Note: the PDK is modified. The flow below ran on IHP SG13G2 with a modified .lib file, in which the cells' delays, pin capacitances and power were randomly rescaled. The results are therefore not those of the original IHP SG13G2. The other PDK files (.lef, .gds, wire RC) are unchanged.

**src/rtl/divisor_fixed_pkg.sv**
```systemverilog
// Shared definitions for the fixed-point divider.
// Holds the operand/result formats, the derived numerator shift and width,
// the FSM state encoding and the saturated result limits.
package divisor_fixed_pkg;

    // Operand and result formats: total bits / fractional bits.
    localparam int NBA  = 16;
    localparam int NBFA = 14;
    localparam int NBB  = 12;
    localparam int NBFB = 11;
    localparam int NBQ  = 11;
    localparam int NBFQ = 10;

    // The dividend is pre-shifted so that the integer quotient carries
    // exactly NBFQ fractional bits.
    localparam int SH    = NBFQ + NBFB - NBFA;
    localparam int NUM_W = NBA + SH;
    localparam int CNT_W = $clog2(NUM_W + 1);

    typedef enum logic [1:0] {
        ST_IDLE = 2'd0,
        ST_CALC = 2'd1,
        ST_DONE = 2'd2
    } state_e;

    // Saturated result limits in the NBQ-bit two's-complement format.
    localparam logic [NBQ-1:0] Q_MAX_POS = {1'b0, {(NBQ-1){1'b1}}};
    localparam logic [NBQ-1:0] Q_MAX_NEG = {1'b1, {(NBQ-1){1'b0}}};

endpackage

```
**src/rtl/sat_trunc_fixed.sv**
```systemverilog
// Combinational sign/magnitude to saturated two's-complement converter.
// Ports:
//   i_neg  - result sign (1 = negative)
//   i_mag  - unsigned magnitude, MAG_W bits (MAG_W >= OUT_W)
//   o_q    - OUT_W-bit two's-complement value, clipped to the
//            representable range [-2^(OUT_W-1), 2^(OUT_W-1)-1]
module sat_trunc_fixed
    import divisor_fixed_pkg::*;
#(
    parameter int MAG_W = NUM_W,
    parameter int OUT_W = NBQ
) (
    input  logic             i_neg,
    input  logic [MAG_W-1:0] i_mag,
    output logic [OUT_W-1:0] o_q
);

    localparam logic [MAG_W-1:0] POS_LIM = MAG_W'((64'd1 << (OUT_W - 1)) - 64'd1);
    localparam logic [MAG_W-1:0] NEG_LIM = MAG_W'(64'd1 << (OUT_W - 1));

    // Clip the magnitude against the sign-dependent limit, then apply the sign.
    always_comb begin
        o_q = {OUT_W{1'b0}};
        if (!i_neg) begin
            if (i_mag > POS_LIM) begin
                o_q = {1'b0, {(OUT_W-1){1'b1}}};
            end else begin
                o_q = i_mag[OUT_W-1:0];
            end
        end else begin
            // A magnitude of exactly 2^(OUT_W-1) negates onto the most
            // negative code, so only strictly larger values clip.
            if (i_mag > NEG_LIM) begin
                o_q = {1'b1, {(OUT_W-1){1'b0}}};
            end else begin
                o_q = (~i_mag[OUT_W-1:0]) + {{(OUT_W-1){1'b0}}, 1'b1};
            end
        end
    end

endmodule

```
**src/rtl/divisor_fixed.sv**
```systemverilog
// Sequential signed fixed-point divider, one quotient bit per cycle.
// Computes S(NBA,NBFA) / S(NBB,NBFB) -> S(NBQ,NBFQ), truncating toward zero
// and saturating; a zero divisor flags o_div_zero and returns the limit
// matching the dividend sign. Latency is constant (NUM_W+1 edges from accept).
// Ports:
//   i_clock, i_reset - clock, synchronous active-high reset
//   i_valid/o_ready  - operand handshake, accept when both high at an edge
//   i_saa_aa         - dividend, i_sbb_bb - divisor
//   o_valid          - one-cycle result strobe
//   o_sqq_qq         - quotient, o_div_zero - zero-divisor flag (both held)
module divisor_fixed
    import divisor_fixed_pkg::*;
(
    input  logic           i_clock,
    input  logic           i_reset,
    input  logic           i_valid,
    output logic           o_ready,
    input  logic [NBA-1:0] i_saa_aa,
    input  logic [NBB-1:0] i_sbb_bb,
    output logic           o_valid,
    output logic [NBQ-1:0] o_sqq_qq,
    output logic           o_div_zero
);

    generate
        if (SH < 0) begin : g_sh_check
            $error("divisor_fixed: NBFQ + NBFB - NBFA must be non-negative");
        end
    endgenerate

    state_e           state_q, state_d;
    logic [CNT_W-1:0] cnt_q, cnt_d;
    logic [NBB:0]     rem_q, rem_d;
    // Numerator bits shift out of the top while quotient bits shift in at
    // the bottom; after NUM_W steps the register holds the quotient magnitude.
    logic [NUM_W-1:0] nq_q, nq_d;
    logic [NBB-1:0]   b_mag_q, b_mag_d;
    logic             neg_q, neg_d;
    logic             a_neg_q, a_neg_d;
    logic             dz_q, dz_d;
    logic             valid_q, valid_d;
    logic             ready_q, ready_d;
    logic [NBQ-1:0]   sqq_q, sqq_d;
    logic             div_zero_q, div_zero_d;

    logic [NBA-1:0]   a_mag_s;
    logic [NBB-1:0]   b_mag_s;
    logic [NBB:0]     rem_shift_s;
    logic [NBB:0]     rem_sub_s;
    logic             fits_s;
    logic [NBQ-1:0]   sat_q_s;

    // Operand magnitudes; the most negative code maps onto 2^(N-1) unsigned.
    always_comb begin
        if (i_saa_aa[NBA-1]) begin
            a_mag_s = (~i_saa_aa) + {{(NBA-1){1'b0}}, 1'b1};
        end else begin
            a_mag_s = i_saa_aa;
        end
        if (i_sbb_bb[NBB-1]) begin
            b_mag_s = (~i_sbb_bb) + {{(NBB-1){1'b0}}, 1'b1};
        end else begin
            b_mag_s = i_sbb_bb;
        end
    end

    // One restoring-division step: shift in the next numerator bit, subtract if it fits.
    always_comb begin
        rem_shift_s = {rem_q[NBB-1:0], nq_q[NUM_W-1]};
        rem_sub_s   = rem_shift_s - {1'b0, b_mag_q};
        fits_s      = (rem_shift_s >= {1'b0, b_mag_q});
    end

    sat_trunc_fixed #(
        .MAG_W (NUM_W),
        .OUT_W (NBQ)
    ) u_sat (
        .i_neg (neg_q),
        .i_mag (nq_q),
        .o_q   (sat_q_s)
    );

    // Next-state, datapath and output-register load logic.
    always_comb begin
        state_d    = state_q;
        cnt_d      = cnt_q;
        rem_d      = rem_q;
        nq_d       = nq_q;
        b_mag_d    = b_mag_q;
        neg_d      = neg_q;
        a_neg_d    = a_neg_q;
        dz_d       = dz_q;
        sqq_d      = sqq_q;
        div_zero_d = div_zero_q;
        valid_d    = 1'b0;
        case (state_q)
            ST_IDLE: begin
                if (i_valid) begin
                    rem_d   = {(NBB+1){1'b0}};
                    nq_d    = NUM_W'(a_mag_s) << SH;
                    b_mag_d = b_mag_s;
                    neg_d   = i_saa_aa[NBA-1] ^ i_sbb_bb[NBB-1];
                    a_neg_d = i_saa_aa[NBA-1];
                    dz_d    = (i_sbb_bb == {NBB{1'b0}});
                    cnt_d   = {CNT_W{1'b0}};
                    state_d = ST_CALC;
                end else begin
                    state_d = ST_IDLE;
                end
            end
            ST_CALC: begin
                // A zero divisor makes every step "fit"; the result is
                // overridden in DONE, the steps still run for fixed latency.
                if (fits_s) begin
                    rem_d = rem_sub_s;
                end else begin
                    rem_d = rem_shift_s;
                end
                nq_d = {nq_q[NUM_W-2:0], fits_s};
                if (cnt_q == CNT_W'(NUM_W - 1)) begin
                    cnt_d   = {CNT_W{1'b0}};
                    state_d = ST_DONE;
                end else begin
                    cnt_d   = cnt_q + {{(CNT_W-1){1'b0}}, 1'b1};
                end
            end
            ST_DONE: begin
                if (dz_q) begin
                    sqq_d = a_neg_q ? Q_MAX_NEG : Q_MAX_POS;
                end else begin
                    sqq_d = sat_q_s;
                end
                div_zero_d = dz_q;
                valid_d    = 1'b1;
                state_d    = ST_IDLE;
            end
            default: begin
                state_d = ST_IDLE;
            end
        endcase
        ready_d = (state_d == ST_IDLE);
    end

    // State and datapath registers with synchronous reset.
    always_ff @(posedge i_clock) begin
        if (i_reset) begin
            state_q    <= ST_IDLE;
            cnt_q      <= {CNT_W{1'b0}};
            rem_q      <= {(NBB+1){1'b0}};
            nq_q       <= {NUM_W{1'b0}};
            b_mag_q    <= {NBB{1'b0}};
            neg_q      <= 1'b0;
            a_neg_q    <= 1'b0;
            dz_q       <= 1'b0;
            valid_q    <= 1'b0;
            ready_q    <= 1'b1;
            sqq_q      <= {NBQ{1'b0}};
            div_zero_q <= 1'b0;
        end else begin
            state_q    <= state_d;
            cnt_q      <= cnt_d;
            rem_q      <= rem_d;
            nq_q       <= nq_d;
            b_mag_q    <= b_mag_d;
            neg_q      <= neg_d;
            a_neg_q    <= a_neg_d;
            dz_q       <= dz_d;
            valid_q    <= valid_d;
            ready_q    <= ready_d;
            sqq_q      <= sqq_d;
            div_zero_q <= div_zero_d;
        end
    end

    assign o_ready    = ready_q;
    assign o_valid    = valid_q;
    assign o_sqq_qq   = sqq_q;
    assign o_div_zero = div_zero_q;

endmodule

```
**config.mk**
```make
export PLATFORM = ihp-sg13g2
export DESIGN_NAME = divisor_fixed
export DESIGN_NICKNAME = d
export VERILOG_FILES = /design/src/rtl/divisor_fixed_pkg.sv /design/src/rtl/sat_trunc_fixed.sv /design/src/rtl/divisor_fixed.sv
export SDC_FILE = /design/constraint.sdc
export NUM_CORES = 1
export LEC_CHECK = 0
export ABC_AREA = 1
export BUFFER_PORTS_ARGS = -buffer_cell sg13g2_buf_2
export CAP_MARGIN = 25
export CORE_MARGIN = 22
export CORE_UTILIZATION = 34
export CTS_CLUSTER_DIAMETER = 200
export CTS_CLUSTER_SIZE = 7
export DETAILED_ROUTE_END_ITERATION = 12
export GPL_ROUTABILITY_DRIVEN = 1
export LIB_FILES = /design/modified/sg13g2_stdcell_typ_1p20V_25C.lib
export MAX_ROUTING_LAYER = Metal4
export PLACE_DENSITY = 0.57
export SYNTH_ARGS = -nofsm -noshare
export SYNTH_HDL_FRONTEND = slang
export SYNTH_SLANG_ARGS = --single-unit
```
**constraint.sdc**
```tcl
create_clock -name i_clock -period 1.5 [get_ports i_clock]
set_input_delay 0.225 -clock i_clock [delete_from_list [all_inputs] [get_ports i_clock]]
set_output_delay 0.225 -clock i_clock [all_outputs]
set_load 0.01 [all_outputs]
```
**ihp-sg13g2_excerpts/config.mk**
```make
# Excerpt of ihp-sg13g2/config.mk
# The design's config.mk overrides what is set with ?=.
export DONT_USE_CELLS += \
sg13g2_lgcp_1 \
sg13g2_sighold \
sg13g2_slgcp_1 \
sg13g2_dfrbp_2
export CORE_MARGIN ?= 17.5
export PLACE_DENSITY ?= 0.65
export MIN_ROUTING_LAYER    ?= Metal2
export MAX_ROUTING_LAYER    ?= Metal5
```
**ihp-sg13g2_excerpts/tech.lef**
```lef
# Excerpt of ihp-sg13g2/lef/sg13g2_tech.lef
LAYER Metal1
  TYPE ROUTING ;
  DIRECTION HORIZONTAL ;
  PITCH 0.42 ;
  WIDTH 0.16 ;
END Metal1
LAYER Metal2
  TYPE ROUTING ;
  DIRECTION VERTICAL ;
  PITCH 0.48 ;
  WIDTH 0.20 ;
END Metal2
LAYER Metal3
  TYPE ROUTING ;
  DIRECTION HORIZONTAL ;
  PITCH 0.42 ;
  WIDTH 0.20 ;
END Metal3
LAYER Metal4
  TYPE ROUTING ;
  DIRECTION VERTICAL ;
  PITCH 0.48 ;
  WIDTH 0.20 ;
END Metal4
LAYER Metal5
  TYPE ROUTING ;
  DIRECTION HORIZONTAL ;
  PITCH 0.42 ;
  WIDTH 0.20 ;
END Metal5
# Excerpt of ihp-sg13g2/lef/sg13g2_stdcell.lef
SITE CoreSite
  CLASS CORE ;
  SIZE 0.48 BY 3.78 ;
END CoreSite
```
**ihp-sg13g2_excerpts/setRC.tcl**
```tcl
# Excerpt of ihp-sg13g2/setRC.tcl
# kohm/um and pF/um, for estimates until the routed wires are extracted.
set_layer_rc -layer Metal2 -resistance 2.53519E-03 -capacitance 1.69121E-04
set_layer_rc -layer Metal3 -resistance 1.54329E-03 -capacitance 1.82832E-04
set_layer_rc -layer Metal4 -resistance 6.31424E-04 -capacitance 1.66454E-04
set_layer_rc -layer Metal5 -resistance 6.84051E-04 -capacitance 8.57431E-05
set_wire_rc -signal -resistance 2.07259E-03 -capacitance 1.73072E-04
set_wire_rc -clock -resistance 2.48603E-03 -capacitance 1.44812E-04
```
**ihp-sg13g2_excerpts/modified/cells.lib**
```liberty
/* modified .lib (not the original values) */
/* Excerpt of the modified library that the flow read. Cells: for some kinds of gate, the type with
   the most instances after synthesis of run 1. It also covers part of the worst setup path after
   synthesis of run 1. Delay tables are given for some arcs of that path, cut to the rows and
   columns near its slews and loads. Where several tables fit an arc's edges, the slowest sets its
   delay; tables that set no delay on this path are left out. The other tables are samples, cut to
   their first index points. Everything else is left out. */
/* /design/modified/sg13g2_stdcell_typ_1p20V_25C.lib (modified) */
library (sg13g2_stdcell_typ_1p20V_25C) {
  delay_model : table_lookup;
  capacitive_load_unit (1,pf);
  leakage_power_unit : "1pW";
  time_unit : "1ns";
  voltage_unit : "1V";
  nom_voltage : 1.2;
  power_lut_template (POWER_7x7ds1) {
    variable_1 : input_transition_time;
    variable_2 : total_output_net_capacitance;
  }
  lu_table_template (TIMING_DELAY_7x7ds1) {
    variable_1 : input_net_transition;
    variable_2 : total_output_net_capacitance;
  }
  power_lut_template (passive_POWER_7x1ds1) {
    variable_1 : input_transition_time;
  }
  cell (sg13g2_a21oi_1) {
    area : 9.072;
    cell_leakage_power : 85.8578;
    pin (Y) {
      direction : "output";
      function : "!((A1*A2)+B1)";
      max_capacitance : 0.3;
      internal_power () {
        related_pin : "B1";
        rise_power (POWER_7x7ds1) {
          index_1 ("0.0186, 0.0966");
          index_2 ("0.001, 0.0234");
          values ( \
            "0.00257959, 0.00309428", \
            "0.00251122, 0.00280801" \
          );
        }
      }
    }
    pin (A1) {
      direction : "input";
      capacitance : 0.0030742;
    }
    pin (A2) {
      direction : "input";
      capacitance : 0.00311048;
    }
    pin (B1) {
      direction : "input";
      capacitance : 0.00293586;
    }
  }
  cell (sg13g2_a21oi_2) {
    area : 14.5152;
    pin (Y) {
      direction : "output";
      function : "!((A1*A2)+B1)";
      max_capacitance : 0.6;
      timing () {
        related_pin : "A1";
        timing_sense : negative_unate;
        timing_type : combinational;
        cell_fall (TIMING_DELAY_7x7ds1) {
          index_1 ("0.0186, 0.0966");
          index_2 ("0.001, 0.0468");
          values ( \
            "0.0321241, 0.11893", \
            "0.0567143, 0.156337" \
          );
        }
      }
    }
    pin (A1) {
      direction : "input";
      capacitance : 0.0059293;
    }
    pin (A2) {
      direction : "input";
      capacitance : 0.00620189;
    }
    pin (B1) {
      direction : "input";
      capacitance : 0.00575291;
    }
  }
  cell (sg13g2_and2_1) {
    area : 9.072;
    cell_leakage_power : 133.482;
    pin (X) {
      direction : "output";
      function : "(A*B)";
      max_capacitance : 0.3;
      timing () {
        related_pin : "A";
        timing_sense : positive_unate;
        timing_type : combinational;
        cell_rise (TIMING_DELAY_7x7ds1) {
          index_1 ("0.0186, 0.0966");
          index_2 ("0.001, 0.0234, 0.039");
          values ( \
            "0.0497231, 0.101311, 0.134089", \
            "0.0738654, 0.126184, 0.158904" \
          );
        }
      }
    }
    pin (A) {
      direction : "input";
      capacitance : 0.00282224;
    }
    pin (B) {
      direction : "input";
      capacitance : 0.00281509;
    }
  }
  cell (sg13g2_buf_1) {
    area : 7.2576;
    cell_leakage_power : 138.999;
    pin (X) {
      direction : "output";
      function : "A";
      max_capacitance : 0.3;
    }
    pin (A) {
      direction : "input";
      capacitance : 0.00233129;
    }
  }
  cell (sg13g2_buf_8) {
    area : 23.5872;
    pin (X) {
      direction : "output";
      function : "A";
      max_capacitance : 2.4;
      timing () {
        related_pin : "A";
        timing_sense : positive_unate;
        timing_type : combinational;
        cell_rise (TIMING_DELAY_7x7ds1) {
          index_1 ("0.0966, 0.174, 0.3294");
          index_2 ("0.001, 0.1872, 0.312");
          values ( \
            "0.10211, 0.182788, 0.23044", \
            "0.128921, 0.211739, 0.259289", \
            "0.16769, 0.255373, 0.302538" \
          );
        }
      }
    }
    pin (A) {
      direction : "input";
      capacitance : 0.00882275;
    }
  }
  cell (sg13g2_dfrbpq_1) {
    area : 48.9888;
    cell_leakage_power : 382.887;
    pin (Q) {
      direction : "output";
      function : "IQ";
      max_capacitance : 0.3;
      timing () {
        related_pin : "CLK";
        timing_sense : non_unate;
        timing_type : rising_edge;
        cell_fall (TIMING_DELAY_7x7ds1) {
          index_1 ("0.0186, 0.0966, 0.174");
          index_2 ("0.001, 0.0234");
          values ( \
            "0.117257, 0.15893", \
            "0.145839, 0.187608", \
            "0.165055, 0.206801" \
          );
        }
      }
    }
    pin (CLK) {
      direction : "input";
      capacitance : 0.00310204;
      internal_power () {
        rise_power (passive_POWER_7x1ds1) {
          index_1 ("0.0186, 0.0966");
          values ( \
            "0.0119305, 0.0115133" \
          );
        }
      }
    }
    pin (D) {
      direction : "input";
      capacitance : 0.00158997;
    }
    pin (RESET_B) {
      direction : "input";
      capacitance : 0.00569706;
    }
    ff (IQ,IQN) {
      clear : "RESET_B'";
      clocked_on : "CLK";
      next_state : "D";
    }
  }
  cell (sg13g2_inv_1) {
    area : 5.4432;
    cell_leakage_power : 78.124;
    pin (Y) {
      direction : "output";
      function : "!(A)";
      max_capacitance : 0.3;
      timing () {
        related_pin : "A";
        timing_sense : negative_unate;
        timing_type : combinational;
        cell_rise (TIMING_DELAY_7x7ds1) {
          index_1 ("0.0186, 0.0966");
          index_2 ("0.001, 0.0234");
          values ( \
            "0.0217986, 0.0899907", \
            "0.0422234, 0.135022" \
          );
        }
      }
    }
    pin (A) {
      direction : "input";
      capacitance : 0.0029248;
    }
  }
  cell (sg13g2_nand2_1) {
    area : 7.2576;
    cell_leakage_power : 89.3702;
    pin (Y) {
      direction : "output";
      function : "!(A*B)";
      max_capacitance : 0.3;
      timing () {
        related_pin : "A";
        timing_sense : negative_unate;
        timing_type : combinational;
        cell_rise (TIMING_DELAY_7x7ds1) {
          index_1 ("0.0186, 0.0966");
          index_2 ("0.001, 0.0234, 0.039");
          values ( \
            "0.0199918, 0.0764371, 0.114484", \
            "0.0384609, 0.113971, 0.153376" \
          );
        }
      }
    }
    pin (A) {
      direction : "input";
      capacitance : 0.00360741;
    }
    pin (B) {
      direction : "input";
      capacitance : 0.00372265;
    }
  }
  cell (sg13g2_nor2_1) {
    area : 7.2576;
    cell_leakage_power : 101.996;
    pin (Y) {
      direction : "output";
      function : "!(A+B)";
      max_capacitance : 0.3;
      timing () {
        related_pin : "B";
        timing_sense : negative_unate;
        timing_type : combinational;
        cell_fall (TIMING_DELAY_7x7ds1) {
          index_1 ("0.0186, 0.0966");
          index_2 ("0.001, 0.0234");
          values ( \
            "0.0193061, 0.0648917", \
            "0.0380129, 0.105407" \
          );
        }
      }
      internal_power () {
        related_pin : "B";
        rise_power (POWER_7x7ds1) {
          index_1 ("0.0186, 0.0966, 0.174");
          index_2 ("0.001, 0.0234, 0.039");
          values ( \
            "0.00234026, 0.00277798, 0.00278061", \
            "0.00225287, 0.00251261, 0.00254983", \
            "0.00241431, 0.00248944, 0.00250939" \
          );
        }
      }
    }
    pin (A) {
      direction : "input";
      capacitance : 0.00307109;
    }
    pin (B) {
      direction : "input";
      capacitance : 0.00294825;
    }
  }
  cell (sg13g2_nor2b_2) {
    area : 12.7008;
    pin (Y) {
      direction : "output";
      function : "!(A+!B_N)";
      max_capacitance : 0.6;
      timing () {
        related_pin : "A";
        timing_sense : negative_unate;
        timing_type : combinational;
        cell_rise (TIMING_DELAY_7x7ds1) {
          index_1 ("0.0186, 0.0966");
          index_2 ("0.001, 0.0468");
          values ( \
            "0.0270353, 0.146888", \
            "0.0451487, 0.177974" \
          );
        }
        cell_fall (TIMING_DELAY_7x7ds1) {
          index_1 ("0.0186, 0.0966, 0.174");
          index_2 ("0.001, 0.0468");
          values ( \
            "0.0176459, 0.0670665", \
            "0.03458, 0.107723", \
            "0.0434907, 0.138296" \
          );
        }
      }
    }
    pin (A) {
      direction : "input";
      capacitance : 0.00572837;
    }
    pin (B_N) {
      direction : "input";
      capacitance : 0.00270727;
    }
  }
  cell (sg13g2_o21ai_1) {
    area : 9.072;
    cell_leakage_power : 176.03;
    pin (Y) {
      direction : "output";
      function : "!((A1+A2)*B1)";
      max_capacitance : 0.3;
      timing () {
        related_pin : "A1";
        timing_sense : negative_unate;
        timing_type : combinational;
        cell_rise (TIMING_DELAY_7x7ds1) {
          index_1 ("0.0186, 0.0966");
          index_2 ("0.001, 0.0234, 0.039");
          values ( \
            "0.062831, 0.210209, 0.311125", \
            "0.0896274, 0.24067, 0.341852" \
          );
        }
      }
    }
    pin (A1) {
      direction : "input";
      capacitance : 0.00428187;
    }
    pin (A2) {
      direction : "input";
      capacitance : 0.00424256;
    }
    pin (B1) {
      direction : "input";
      capacitance : 0.00407623;
    }
  }
  cell (sg13g2_or2_1) {
    area : 9.072;
    cell_leakage_power : 89.6181;
    pin (X) {
      direction : "output";
      function : "(A+B)";
      max_capacitance : 0.3;
      timing () {
        related_pin : "A";
        timing_sense : positive_unate;
        timing_type : combinational;
        cell_rise (TIMING_DELAY_7x7ds1) {
          index_1 ("0.0186, 0.0966");
          index_2 ("0.001, 0.0234, 0.039");
          values ( \
            "0.042275, 0.0917557, 0.124331", \
            "0.0701478, 0.120021, 0.152636" \
          );
        }
      }
    }
    pin (A) {
      direction : "input";
      capacitance : 0.00340687;
    }
    pin (B) {
      direction : "input";
      capacitance : 0.00317003;
    }
  }
  cell (sg13g2_tiehi) {
    area : 7.2576;
    cell_leakage_power : 41.8076;
    pin (L_HI) {
      direction : "output";
      function : "1";
    }
  }
  cell (sg13g2_xnor2_1) {
    area : 14.5152;
    cell_leakage_power : 253.197;
    pin (Y) {
      direction : "output";
      function : "!(A^B)";
      max_capacitance : 0.3;
      timing () {
        related_pin : "A";
        timing_sense : positive_unate;
        timing_type : combinational;
        when : "B";
        cell_fall (TIMING_DELAY_7x7ds1) {
          index_1 ("0.0186, 0.0966");
          index_2 ("0.001, 0.0234, 0.039");
          values ( \
            "0.0733288, 0.172988, 0.239194", \
            "0.109936, 0.209805, 0.276164" \
          );
        }
      }
    }
    pin (A) {
      direction : "input";
      capacitance : 0.00770185;
    }
    pin (B) {
      direction : "input";
      capacitance : 0.00697098;
    }
  }
}
```
Results with the modified .lib:
# Yosys cells after proc, flatten, opt, wreduce, memory -nomap -nowiden
# Index checks and enable logic that the tools add are counted.
classes:
  addsub: 5
  order_cmp: 3
  eq_ne: 4
  n_mux: 19
  bitwise: 4
  reduce_logical: 6
ops:
  columns: ["op", "n"]
  rows:
  - ["2-to-1 mux 11 bit", 5]
  - ["case mux 23 bit (2 select lines)", 1]
  - ["2-to-1 mux 12 bit", 3]
  - ["case mux 12 bit (2 select lines)", 1]
  - ["> comparator 23 x 10 -> 1 bit, second input constant", 1]
  - ["> comparator 23 x 11 -> 1 bit, second input constant", 1]
  - ["2-to-1 mux 23 bit", 1]
  - ["adder 16 x 1 -> 16 bit, second input constant", 1]
  - ["2-to-1 mux 16 bit", 1]
  - ["NOT 16 bit", 1]
  - ["greater-or-equal comparator 13 x 12 -> 1 bit", 1]
  - ["adder 12 x 1 -> 12 bit, second input constant", 1]
  - ["zero test 12 bit", 1]
  - ["NOT 12 bit", 1]
  - ["subtractor 12 bit", 1]
  - ["adder 11 x 1 -> 11 bit, second input constant", 1]
  - ["NOT 11 bit", 1]
  - ["2-to-1 mux 5 bit", 2]
  - ["case mux 5 bit (2 select lines)", 1]
  - ["adder 5 x 1 -> 5 bit, second input constant", 1]
  - ["equality test 5 bit, second input constant", 1]
  - ["zero test 2 bit", 2]
  - ["case mux 2 bit (2 select lines)", 1]
  - ["AND reduction 2 bit", 2]
  - ["other kinds (7)", 8]
word_totals:
  regBits: 71
  output_inout_bits: 14

# Longest topological paths before layout
# Gate-level depths: netlist of run 1.
depth:
  word_depth: 5
  ltp_mapped: 20

# Modules after synthesis
# From an unflattened synthesis of run 1, not the netlist that was laid out.
hier_totals:
  hier_cells: 591
  hier_area_um2: 8089.7
modules_own_cells:
  columns: ["mod", "n_inst", "cells_each", "area_each_um2"]
  rows:
  - ["divisor_fixed", 1, 523, 7498.2]
  - ["sat_trunc_fixed", 1, 68, 591.5]

# Worst setup path before layout of run 1
# OpenSTA, ideal clock, no wires.
synth_path:
  path_type: "register -> register"
  start: "register rem_q[1]"
  end: "register rem_q[6]"
  setup_slack_ns: 0.190
  path_stages_with_launch: 18
  t_required_ns: 1.407
  arrival_time_ns: 1.217
  period_less_slack_ns: 1.310
  path_cell_list: "dfrbpq_1 -> xnor2_1 -> nor2b_1 -> nor2b_2 -> nor2b_2 -> nor3_2 -> nor3_2 -> nor2b_2 -> nor3_2 -> nor2b_2 -> nor2b_2 -> nor2b_2 -> nor2b_2 -> nor2b_2 -> buf_8 -> a21oi_2 -> a22oi_1 -> nor2_1"
synth_via:
  elab_chain_cells: 3
  word_cells_on_any_way: 4
synth_rtl:
  columns: ["element", "line", "source"]
  rows:
  - ["start: declaration", "divisor_fixed.sv:33", "logic [NBB:0] rem_q, rem_d;"]
  - ["start signal: assignment", "divisor_fixed.sv:149", "rem_q <= {(NBB+1){1'b0}};"]
  - ["start signal: assignment", "divisor_fixed.sv:162", "rem_q <= rem_d;"]
  - ["subtractor 12 bit or greater-or-equal comparator 13 x 12 -> 1 bit (tied branches)", "divisor_fixed.sv:70, divisor_fixed.sv:71", null]
  - ["2-to-1 mux 12 bit *", "divisor_fixed.sv:114", "if (fits_s) begin"]
  - ["case mux 12 bit (2 select lines) *", "divisor_fixed.sv:96", "case (state_q)"]
# Every way passes the cells marked *; elsewhere a longest branch is shown, timed or not.
# A chain may end at the register's enable or synchronous reset.

# Worst setup path after layout of run 1
layout_path:
  start: "register rem_q[0]"
  end: "register rem_q[8]"
# The elaborated chain is that of the path after synthesis.

# Cells and area after synthesis of run 1, for the excerpt's cell types
synth_cell_usage:
  columns: ["lib_cell", "n", "total_area_um2"]
  rows:
  - ["nor2_1", 81, 587.9]
  - ["dfrbpq_1", 71, 3478.2]
  - ["a21oi_1", 58, 526.2]
  - ["inv_1", 49, 266.7]
  - ["nand2_1", 39, 283.0]
  - ["o21ai_1", 36, 326.6]
  - ["xnor2_1", 27, 391.9]
  - ["buf_1", 22, 159.7]
  - ["a21oi_2", 11, 159.7]
  - ["nor2b_2", 8, 101.6]
  - ["or2_1", 3, 27.2]
  - ["buf_8", 2, 47.2]
  - ["and2_1", 1, 9.1]
  - ["tiehi", 1, 7.3]
  - ["types not in the excerpt (19)", 143, 1610.1]
  - ["total", 552, 7982.3]

# Worst setup path after synthesis of run 1, arc by arc
# OpenSTA, ideal clock, no wires.
synth_launch:
  path_type: "register -> register"
  launch_clk_at_ns: 0.0000
synth_path_arcs:
  columns: ["lib_cell", "arc", "edge_in_out", "in_slew_ns", "fanout", "output_load_pF", "cell_delay_ns", "out_arrival_ns"]
  rows:
  - ["dfrbpq_1", "CLK to Q", "rise to fall", 0.0000, 4, 0.0174, 0.1408, 0.1408]
  - ["xnor2_1", "A to Y", "fall to fall", 0.0466, 2, 0.0100, 0.1267, 0.2676]
  - ["nor2b_1", "B_N to Y", "fall to fall", 0.0831, 1, 0.0056, 0.0860, 0.3536]
  - ["nor2b_2", "A to Y", "fall to rise", 0.0291, 2, 0.0130, 0.0614, 0.4150]
  - ["nor2b_2", "A to Y", "rise to fall", 0.0638, 2, 0.0083, 0.0376, 0.4526]
  - ["nor3_2", "C to Y", "fall to rise", 0.0284, 2, 0.0088, 0.0746, 0.5271]
  - ["nor3_2", "C to Y", "rise to fall", 0.0816, 2, 0.0084, 0.0450, 0.5722]
  - ["nor2b_2", "A to Y", "fall to rise", 0.0363, 2, 0.0088, 0.0521, 0.6243]
  - ["nor3_2", "C to Y", "rise to fall", 0.0502, 1, 0.0056, 0.0325, 0.6568]
  - ["nor2b_2", "A to Y", "fall to rise", 0.0352, 2, 0.0129, 0.0627, 0.7195]
  - ["nor2b_2", "A to Y", "rise to fall", 0.0642, 1, 0.0056, 0.0338, 0.7533]
  - ["nor2b_2", "A to Y", "fall to rise", 0.0234, 2, 0.0082, 0.0471, 0.8005]
  - ["nor2b_2", "A to Y", "rise to fall", 0.0466, 2, 0.0084, 0.0331, 0.8336]
  - ["nor2b_2", "A to Y", "fall to rise", 0.0280, 5, 0.0312, 0.1091, 0.9427]
  - ["buf_8", "A to X", "rise to rise", 0.1272, 10, 0.0600, 0.1385, 1.0813]
  - ["a21oi_2", "A1 to Y", "rise to fall", 0.0512, 1, 0.0030, 0.0465, 1.1277]
  - ["a22oi_1", "B2 to Y", "fall to rise", 0.0312, 1, 0.0030, 0.0582, 1.1860]
  - ["nor2_1", "B to Y", "rise to fall", 0.0596, 1, 0.0016, 0.0307, 1.2166]
synth_capture:
  arrival_time_ns: 1.2166
  t_required_ns: 1.4065
  setup_slack_ns: 0.1899

Results with the modified .lib:
==> results.md, run 1 <==
- Result of the run: complete, but fails checks
- Failing checks: fanout limit
- Max-Cap Viols: 0
- Worst-margin pin slew: 0.311 ns
- Metal3 WL post-DR: 7020 µm
- DRT Wirelength: 16100 µm
- Ant. Diodes: 0
- Largest family of logic cells by synthesized area: simple AND/OR/NAND/NOR gates
- Gpl congestion: 0.640
- Total power after layout: 6820 µW
- CP Cell Sequence: inv_4 > nand2_2 > a21oi_2 > nor2b_2 > nor2b_2 > nor2b_2 > nor3_2 > nor3_2 > nor2b_2 > nor3_2 > nor2b_2 > nor2b_2 > nor2b_2 > nor2b_2 > nor2b_2 > buf_1 > a21oi_2 > a22oi_1 > nor2_1
- Final net count: 750
- CP Max Fanout: 6
- Cell Int Power: 5230 µW
- DRT iter0 DRCs: 229
- H-tree Lvls: 4
- Top post-synthesis cells by area: dfrbpq_1, nor2_1, a21oi_1
- CP Launch Type: register
- WHS Path Cells: 2
- Post-synthesis simple-gate area fraction: 0.225
- Critical path startpoint: rem_q[0]
- Length of routed wiring on Metal2: 8670 µm
- WHS: 0.0985 ns
- Fin crit share: 0.969
- XOR/XNOR share of the synthesized area: 0.0655
- CTS root buf: buf_8
- Minimum clock period: 1.45 ns
- Flop pwr share: 0.441
- Fin. Hold Viols: 0
- Clock slew at reported path FFs: 0.03 ns
- Number of global-route vias before repair: 4103
- Slew margin rel.: 0.876
- Crit-path most repeated cell: nor2b_2
- Register area share after synthesis: 0.436
- Cell variety after synth: 33
- WP data required: 1.75 ns
- Layout area overhead: 25.3%
- Max-fanout violation count: 1
- Clock Power Share: 0.330
- Setup crit end: rem_q[8]
- Worst Path Arrival: 1.70 ns
- Hold/Removal Path Class: primary input to register
- Total GRT Usage: 0.0784
- Overflow left after global routing: 0
- WP buf/inv: 2
- Post-synthesis mux area share: 0
- Via density: 5.49
- Die Height: 197 µm
- Final Instance Area: 0.0100 mm²
- DP Cell Count: 681
- Layout Cells excl Fill: 726
- Post-synthesis compound-gate area fraction: 0.199
- Hpwl dp: 12400 µm
- Setup CP Type: register to register
- Via Count: 3986
- Detail Route Antenna Nets: 0
- Unrepaired setup endpoints after global routing: yes
- Share of the synthesized area in the top cell type: 0.436
- Core area: 0.0232 mm²
- Setup crit end kind: register
- CTS Buffer Depth: 2
- Row count: 40
- Top Layer Used: Metal4
- Peak Freq: 0.688 GHz
- Largest net degree at the start of global routing: 17
- Power per standard cell area: 682 mW/mm²
- Slowest cell delay on critical path: 0.15 ns
- Combinational share of power: 0.228
- Hold_buf cts: 0
- Leakage: 0.666 µW
- FF-to-FF Start: rem_q[0]
- Clock Latency Late Sink: 0.34 ns
- Capturing point of the worst reg2reg path: rem_q[8]
- Switching Share: 0.233
- First-pass GRT wire length: 25200 µm
- Max Clock Skew: 0.0132 ns
- IO Port Bufs: 44
- Post-Syn Instances: 552
- Effective utilization at floorplan: 0.345
- Net switching power: 1590 µW
- CTS tree: built
- #FFs+latches synth: 71
- CP delay by family, top: simple AND/OR/NAND/NOR gates
- Share of cells above drive strength 1: 0.180
- Io pins: 45
- Num CTS Buffers: 17
- Most frequent cells in the layout: nor2_1, tiehi, dfrbpq_1
- Yosys Warn Count: 1
- Syn_area_per_cell: 14.5 µm²
- CP Depth: 19
- Area of placed instances: 0.00902 mm²
- VDD IR-drop max: 5.97 mV
- # DRC: 0
- Reg-to-reg slack, setup: 0.05 ns
- Initial antenna violation count: 0
- CP max-delay cell: buf_1
- Chip Width: 197 µm
- DRT Pass-1 Iters: 4
- Reg2Reg Depth: 19
- Metal4 WL post-DR: 377 µm
- WL per Instance: 22.1 µm
- Die ar.: 0.0389 mm²
- Slew Limit Fails: 0
- Cell taking the most area after synthesis: dfrbpq_1
- Tap Cells: 0
- Clock sink total: 71
- Commonest non-fill, non-tap cell in the layout: nor2_1
- Cell area after synthesis: 0.00798 mm²
- Final setup fails: 0
## registers in the layout, indices dropped and copies added, names as in the netlist
register,flops
a_neg_q,1
b_mag_q,12
cnt_q,5
dz_q,1
neg_q,1
nq_q,23
o_div_zero,1
o_ready,1
o_sqq_qq,11
o_valid,1
rem_q,12
state_q,2
## routing by layer
layer	vias up	track usage
Metal4	0	0
Metal2	1747	0.139
Metal1	2172	-
Metal5	-	-
Metal3	67	0.0918
## synth_stat cells
cell	number
nand2b_2	3
nor2_2	8
nor4_1	3
nand4_1	2
a22oi_1	28
nor2b_2	8
buf_4	1
buf_8	2
buf_1	22
o21ai_1	36
nor2_1	81
a21oi_1	58
nand3b_1	4
a21o_1	9
inv_1	49
inv_2	5
nor3_1	6
and2_1	1
nand2_1	39
or2_1	3
dfrbpq_1	71
nor3_2	6
tiehi	1
inv_4	3
buf_2	3
xor2_1	9
nand3_1	9
nand2b_1	7
a21oi_2	11
nand2_2	12
xnor2_1	27
nor2b_1	14
a221oi_1	11
## power by group through the flow
stage                     combinational (µW)  sequential (µW)  clock [µW]
after floorplan                         1120             3010           0
after global placement                  1410             3030           0
after detailed placement                1430             3040           0
after CTS                               1440             3010        2310
after global routing                    1690             3020        2390
final                                   1560             3010        2250
## cells by family (layout without fill, tap and decap cells)
group	count (synthesis)	count (layout)
and+or+nand+nor	206	206
AOI/OAI and AO/OA	153	153
buffers and inverters	85	189
DFF	71	71
xor gates and xnor gates	36	36
other	1	71
## layout make-up
cell class                      instances  area, µm²
Fill cell                            1467      13100
Multi-Input combinational cell        395       3920
Sequential cell                        71       3490
Timing Repair Buffer                  106        936
Clock buffer                           17        749
Tie cell                               71        515
Inverter                               57        339
Clock inverter                          9       49.0
## worst min-delay path by stage
| stage | startpoint | to | slack [ns] |
|---|---|---|---|
| 2_1_floorplan | a_neg_q | a_neg_q | 0.22 |
| 3_3_place_gp | o_div_zero | o_div_zero | 0.23 |
| 3_5_place_dp | o_div_zero | o_div_zero | 0.23 |
| 4_1_cts | i_sbb_bb[3] | b_mag_q[3] | 0.09 |
| 5_1_grt | i_sbb_bb[9] | b_mag_q[9] | 0.08 |
| 6_report | i_reset | neg_q | 0.1 |
## per-stage QoR
stage | setup slack, ns | util | setup TNS, ns
finish | 0.0467 | 0.432 | 0
detailed placement | -0.0599 | 0.390 | -0.131
global route | -0.0684 | 0.432 | -0.399
CTS | 0.00751 | 0.424 | 0
global placement | -0.0386 | 0.390 | -0.0386
floorplan | 0.190 | - | 0
## what timing repair did
item / CTS / global route
resized for setup: 0 / 11
setup buffers: 0 / 19
endpoints found under the setup margin: 0 / 20
(Power assumes the default switching activity.)
==> inputs of run 2 (changes only) <==
--- a/config.mk
+++ b/config.mk
@@ -17,6 +17,7 @@
 export LIB_FILES = /design/modified/sg13g2_stdcell_typ_1p20V_25C.lib
 export MAX_ROUTING_LAYER = Metal4
 export PLACE_DENSITY = 0.57
+export RECOVER_POWER = 50
 export SYNTH_ARGS = -nofsm -noshare
 export SYNTH_HDL_FRONTEND = slang
 export SYNTH_SLANG_ARGS = --single-unit
Results with the modified .lib:
==> run 2 against run 1 <==
The flow still finishes with violations (fanout limit); register-to-register slack about the same; sequential share of layout area up 0.15 points; maximum frequency up 0.53%; first-iteration DRC count down 6.1%; die area unchanged; count of clock-buffer cells in the layout unchanged; critical path depth unchanged; combinational power about the same; largest power group unchanged.
==> results.md, run 2 (same netlist as run 1, synthesis figures left out) <==
- WP data required: 1.75 ns (about the same)
- Place WS: -0.0599 ns (unchanged)
- Largest net degree at the start of global routing: 17 (unchanged)
- Cell Int Power: 5230 µW (about the same)
- Clock Power Share: 0.331 (about the same)
- Unrepaired setup endpoints after global routing: yes
- Worst Setup Slack, final: 0.0544 ns (+0.00773 ns)
- Num CTS Buffers: 17 (unchanged)
- Largest Register: nq_q
- H-tree Lvls: 4 (unchanged)
- Effective utilization at floorplan: 0.345 (unchanged)
- Setup CP Type: register to register
- Layout area overhead: 24.8%
- Max reg flops: 23 (unchanged)
- Clock slew at reported path FFs: 0.03 ns (about the same)
- Hold/Removal Path Class: primary input to register
- Combinational share of power: 0.228 (about the same)
- Hold_buf cts: 0 (unchanged)
- Worst Path Arrival: 1.70 ns (about the same)
- Die ar.: 0.0389 mm² (unchanged)
- CTS tree: built
- Total GRT Usage: 0.0784 (unchanged)
- Share of cells above drive strength 1: 0.157 (-0.0234)
- Final setup fails: 0 (unchanged)
- Slew margin rel.: 0.881 (+0.00525)
- Row count: 40 (unchanged)
- # DRC: 0 (unchanged)
- Top flop regs: nq_q: 23 flops, b_mag_q: 12 flops, rem_q: 12 flops
- Overflow left after global routing: 0 (unchanged)
- DRT Pass-1 Iters: 4 (unchanged)
- Final net count: 750 (unchanged)
- WHS: 0.0958 ns (-0.00271 ns)
- DRT iter0 DRCs: 215 (-6.1%)
- Power per standard cell area: 684 mW/mm² (+0.35%)
- Net switching power: 1580 µW (-0.15%)
- Via Count: 3972 (-0.35%)
- Core area: 0.0232 mm² (unchanged)
- Most frequent cells in the layout: nor2_1, buf_1, tiehi
- CTS root buf: buf_8
- Gpl congestion: 0.640 (unchanged)
- Total power after layout: 6810 µW (about the same)
- FF-to-FF Start: rem_q[0]
- Slew Limit Fails: 0 (unchanged)
- Reg2Reg Depth: 19 (unchanged)
- Clock Latency Late Sink: 0.34 ns (about the same)
- DRT Wirelength: 16000 µm (-0.19%)
- Utilization after layout: 0.430 (-0.00180)
- Failing checks: fanout limit
- Fin crit share: 0.964 (-0.00515)
- Clock sink total: 71 (unchanged)
- Setup crit end: rem_q[8]
- Commonest non-fill, non-tap cell in the layout: nor2_1
- WL per Instance: 22.1 µm (-0.19%)
- CP Launch Type: register
- Initial antenna violation count: 0 (unchanged)
- Max Clock Skew: 0.0142 ns (+0.00106 ns)
- Reg-to-reg slack, setup: 0.05 ns (about the same)
- Peak Freq: 0.692 GHz (+0.53%)
- Fin. Hold Viols: 0 (unchanged)
- Leakage: 0.666 µW (about the same)
- CP Max Fanout: 6 (unchanged)
- Worst-margin pin slew: 0.298 ns (-0.0132 ns)
- Hpwl dp: 12400 µm (unchanged)
- Minimum clock period: 1.45 ns (-0.00773 ns)
- Flop pwr share: 0.442 (about the same)
- CTS Buffer Depth: 2 (unchanged)
- Via density: 5.47 (-0.35%)
- Tap Cells: 0 (unchanged)
- Io pins: 45 (unchanged)
- VDD IR-drop max: 5.79 mV (-3.0%)
- IO Port Bufs: 44 (unchanged)
- Critical path startpoint: rem_q[0]
- Die Height: 197 µm (unchanged)
- Setup crit end kind: register
- Detail Route Antenna Nets: 0 (unchanged)
- Switching Share: 0.232 (about the same)
- Ant. Diodes: 0 (unchanged)
- Max-fanout violation count: 1 (unchanged)
- Capturing point of the worst reg2reg path: rem_q[8]
- Chip Width: 197 µm (unchanged)
- Max-Cap Viols: 0 (unchanged)
- Result of the run: complete, but fails checks
- Number of global-route vias before repair: 4103 (unchanged)
- First-pass GRT wire length: 25200 µm (unchanged)
==> run 2: power groups by stage <==
stage          Clock, µW  Combinational, µW  Sequential (µW)
6_report            2250               1550             3010
5_1_grt             2390               1690             3020
4_1_cts             2310               1440             3010
3_5_place_dp           0               1430             3040
3_3_place_gp           0               1410             3030
2_1_floorplan          0               1120             3010
==> run 2: cell type report <==
class                      instances  area, µm²
multi-input combinational        395       3920
tie                               71        515
inverter                          57        339
sequential                        71       3490
clock buffer                      17        749
timing repair buffer             106        902
fill                            1473      13200
clock inverter                     9       49.0
==> run 2: critical path: stages (launching register included) <==
cell      delay (ns)
dfrbpq_1        0.14
inv_4           0.04
nand2_2         0.05
a21oi_2         0.08
nor2b_2         0.04
nor2b_2         0.07
nor2b_2         0.04
nor3_2          0.10
nor3_2          0.06
nor2b_2         0.07
nor3_2          0.04
nor2b_2         0.06
nor2b_2         0.03
nor2b_2         0.05
nor2b_2         0.04
nor2b_2         0.13
buf_1           0.15
a21oi_2         0.06
a22oi_1         0.08
nor2_1          0.04
==> run 2: timing repair <==
item                                    in CTS  in global routing
gates resized for setup                      0                 11
setup buffers                                0                 19
endpoints found under the setup margin       0                 20
==> run 2: per-layer routing <==
metal	routed length [µm]	GRT usage	vias to the layer above	share of wire
Metal5	0	-	-	0
Metal1	-	-	2171	-
Metal4	337	0	0	0.021
Metal2	8720	0.139	1733	0.54
Metal3	6970	0.0918	68	0.43
==> run 2: worst min path at each step <==
| stage | start | cells past startpoint | slack, ns | endpoint |
|---|---|---|---|---|
| after floorplan | a_neg_q | 2 | 0.22 | a_neg_q |
| final | i_reset | 2 | 0.1 | neg_q |
| after detailed placement | o_div_zero | 2 | 0.23 | o_div_zero |
| after CTS | i_sbb_bb[3] | 3 | 0.09 | b_mag_q[3] |
| after global placement | o_div_zero | 2 | 0.23 | o_div_zero |
| after global routing | i_sbb_bb[9] | 3 | 0.08 | b_mag_q[9] |
==> run 2: per-stage QoR <==
stage | instances | setup TNS [ns] | instance area, µm²
floorplan | 622 | 0 | 8490
global placement | 681 | -0.0386 | 9020
detailed placement | 681 | -0.131 | 9020
CTS | 707 | 0 | 9820
global route | 726 | -0.399 | 9960
finish | 726 | 0 | 9960
==> inputs of run 3 (changes only) <==
--- a/config.mk
+++ b/config.mk
@@ -16,7 +16,7 @@
 export GPL_ROUTABILITY_DRIVEN = 1
 export LIB_FILES = /design/modified/sg13g2_stdcell_typ_1p20V_25C.lib
 export MAX_ROUTING_LAYER = Metal4
-export PLACE_DENSITY = 0.57
+export PLACE_DENSITY = 0.59
 export RECOVER_POWER = 50
 export SYNTH_ARGS = -nofsm -noshare
 export SYNTH_HDL_FRONTEND = slang
==> constraint.sdc (replaced) <==
create_clock -name i_clock -period 1.3 [get_ports i_clock]
set_input_delay 0.195 -clock i_clock [delete_from_list [all_inputs] [get_ports i_clock]]
set_output_delay 0.195 -clock i_clock [all_outputs]
set_load 0.01 [all_outputs]
Results with the modified .lib:
==> run 3 against run 2 <==
The flow finishes with violations (fanout limit, setup timing); design area rose by 4.1%; final cell count rose by 6.9%; global-route usage rose by 0.19 points; critical path type unchanged; clock skew fell by 0.0096 ns; non-clock buffer count rose by 44; sequential cell count did not move; critical path depth fell by 1; total power rose by 18%; combinational power rose by 21%; wire length rose by 1.1%; count of clock-buffer cells in the layout rose by 6; setup slack got worse by 0.14 ns.
==> results.md, run 3 (same netlist as run 1, synthesis figures left out) <==
- Result of the run: complete, but fails checks
- Failing checks: fanout limit, setup timing
- Max Clock Skew: 0.00459 ns (-0.00963 ns)
- Tap Cells: 0 (unchanged)
- Setup CP Type: register to register
- DRT Wirelength: 16200 µm (+1.1%)
- CP Cell Sequence: xnor2_1 > nor2b_2 > nor2b_2 > nor2b_2 > nor3_2 > nor3_2 > nor2b_2 > nor3_2 > nor2b_2 > nor2b_2 > nor2b_2 > nor2b_2 > nor2b_2 > buf_8 > nor3_2 > nor2b_1 > a21oi_1 > nor2b_1
- Setup TNS: -0.730 ns (-0.730 ns)
- CTS root buf: buf_8
- DRT iter0 DRCs: 162 (-25%)
- FF-to-FF Start: rem_q[1]
- Crit-path most repeated cell: nor2b_2
- Core area: 0.0232 mm² (unchanged)
- Ant. Diodes: 0 (unchanged)
- Largest net degree at the start of global routing: 17 (unchanged)
- Max reg flops: 23 (unchanged)
- Critical path startpoint: rem_q[1]
- CTS tree: built
- Slew margin rel.: 0.893 (+0.0113)
- CP Launch Type: register
- Top flop regs: nq_q: 23 flops, b_mag_q: 12 flops, rem_q: 12 flops
- Number of global-route vias before repair: 4264 (+3.9%)
- Fin. Hold Viols: 0 (unchanged)
- Final net count: 794 (+5.9%)
- Chip Width: 197 µm (unchanged)
- Power per standard cell area: 774 mW/mm² (+13%)
- Most frequent cells in the layout: buf_1, nor2_1, tiehi
- Row count: 40 (unchanged)
- CTS Buffer Depth: 2 (unchanged)
- WP buf/inv: 1 (-1)
- Minimum clock period: 1.38 ns (-0.0633 ns)
- Slowest cell delay on critical path: 0.15 ns (about the same)
- Total GRT Usage: 0.0803 (+0.00192)
- Via Count: 4077 (+2.6%)
- Commonest non-fill, non-tap cell in the layout: buf_1
- # DRC: 0 (unchanged)
- Io pins: 45 (unchanged)
- Hold/Removal Path Class: primary input to register
- Grt Metal4 use: 0 (unchanged)
- Peak Freq: 0.723 GHz (+4.6%)
- Slew Limit Fails: 0 (unchanged)
- Metal2 usage in global routing: 0.146 (+0.00644)
- Worst Path Arrival: 1.62 ns (-0.08 ns)
- Fin crit share: 1.06 (+0.0996)
- Via density: 5.25 (-4.0%)
- GRT Max-Usage Layer: Metal2
- Setup crit end kind: register
- Grt Metal3 use: 0.0917 (about the same)
- Utilization after layout: 0.448 (+0.0175)
- CP delay by family, top: simple AND/OR/NAND/NOR gates
- Detail Route Antenna Nets: 0 (unchanged)
- Worst-margin pin slew: 0.269 ns (-0.0284 ns)
- Effective utilization at floorplan: 0.345 (unchanged)
- Hold_buf cts: 0 (unchanged)
- Leakage: 0.654 µW (-1.9%)
- Worst Setup Slack, final: -0.0823 ns (-0.137 ns)
- Final Instance Area: 0.0104 mm² (+4.1%)
- WP data required: 1.54 ns (-0.21 ns)
- Max-fanout violation count: 1 (unchanged)
- CP Depth: 18 (-1)
- Num CTS Buffers: 17 (unchanged)
- Max-Cap Viols: 0 (unchanged)
- Unrepaired setup endpoints after global routing: yes
- Clock slew at reported path FFs: 0.03 ns (about the same)
- Layout area overhead: 29.8%
- Hpwl dp: 12700 µm (+1.8%)
- Final setup fails: 13 (+13)
- CP Max Fanout: 8 (+2)
- First-pass GRT wire length: 25800 µm (+2.7%)
- WL per Instance: 20.9 µm (-5.4%)
- IO Port Bufs: 44 (unchanged)
- DRT Pass-1 Iters: 4 (unchanged)
- Area of placed instances: 0.00941 mm² (+4.2%)
- Largest Register: nq_q
- Initial antenna violation count: 0 (unchanged)
- Die Height: 197 µm (unchanged)
- Clock sink total: 71 (unchanged)
- CP max-delay cell: dfrbpq_2
- WHS: 0.0887 ns (-0.00707 ns)
- Overflow left after global routing: 0 (unchanged)
- Clock Latency Late Sink: 0.33 ns (about the same)
- VDD IR-drop max: 15.2 mV (+160%)
- Die ar.: 0.0389 mm² (unchanged)
- Reg2Reg Depth: 18 (-1)
- WHS Path Cells: 3 (+1)
- H-tree Lvls: 4 (unchanged)
- HP Start: i_sbb_bb[7]
- Share of cells above drive strength 1: 0.162 (+0.00535)
- Gpl congestion: 0.639 (-0.23%)
run 3: cell types whose count changed in the layout (fill, tap and decap cells not counted), moves of 2 or more:
cell / delta
a21oi_2: +4
buf_2: +7
buf_1: +43
nor2_1: -2
a21oi_1: -4
nor2_2: +2
run 3: where the power goes:
group / total (µW) / internal [µW] / switching [µW]
Clock: 2670 / 1840 / 833
Sequential: 3470 / 3400 / 71.7
Combinational: 1870 / 891 / 984
Total: 8020 / 6130 / 1890
run 3: final cells by class:
class,count,area (µm²)
tie,71,515
multi-input combinational,395,3950
sequential,71,3490
clock inverter,9,49.0
clock buffer,23,793
fill,1446,12800
inverter,57,334
timing repair buffer,150,1230
run 3: metal layers:
metal,wire length (µm),share of wire
Metal5,0,0
Metal4,124,0.0077
Metal3,7000,0.43
Metal2,9080,0.56
run 3: tightest hold or removal path: cells and delay by family:
| family | cells | cell delay [ns] |
|---|---|---|
| compound gates | 1 | 0.04 |
| xor+xnor | 1 | 0.08 |
| buf+inv | 1 | 0.07 |
run 3: through the flow:
step	power (µW)	setup WS, ns	cells
finish	8020	-0.0823	776
global route	8340	-0.203	776
CTS	8040	-0.126	771
detailed placement	5260	-0.111	730
global placement	5220	-0.0651	730
floorplan	4770	-0.00396	622
run 3: path summary, 6_finish.rpt:
path	end	slack, ns
worst max-delay path	rem_q[0]	-0.08
worst min register to register	o_div_zero	0.24
worst max register to register	rem_q[0]	-0.08
worst min-delay path	b_mag_q[7]	0.09
run 3: repair_timing:
item,in CTS,in global routing
gates resized for setup,7,6
setup buffers,12,5
hold endpoints to repair,0,0
setup endpoints to repair,13,23
pin swaps,11,11
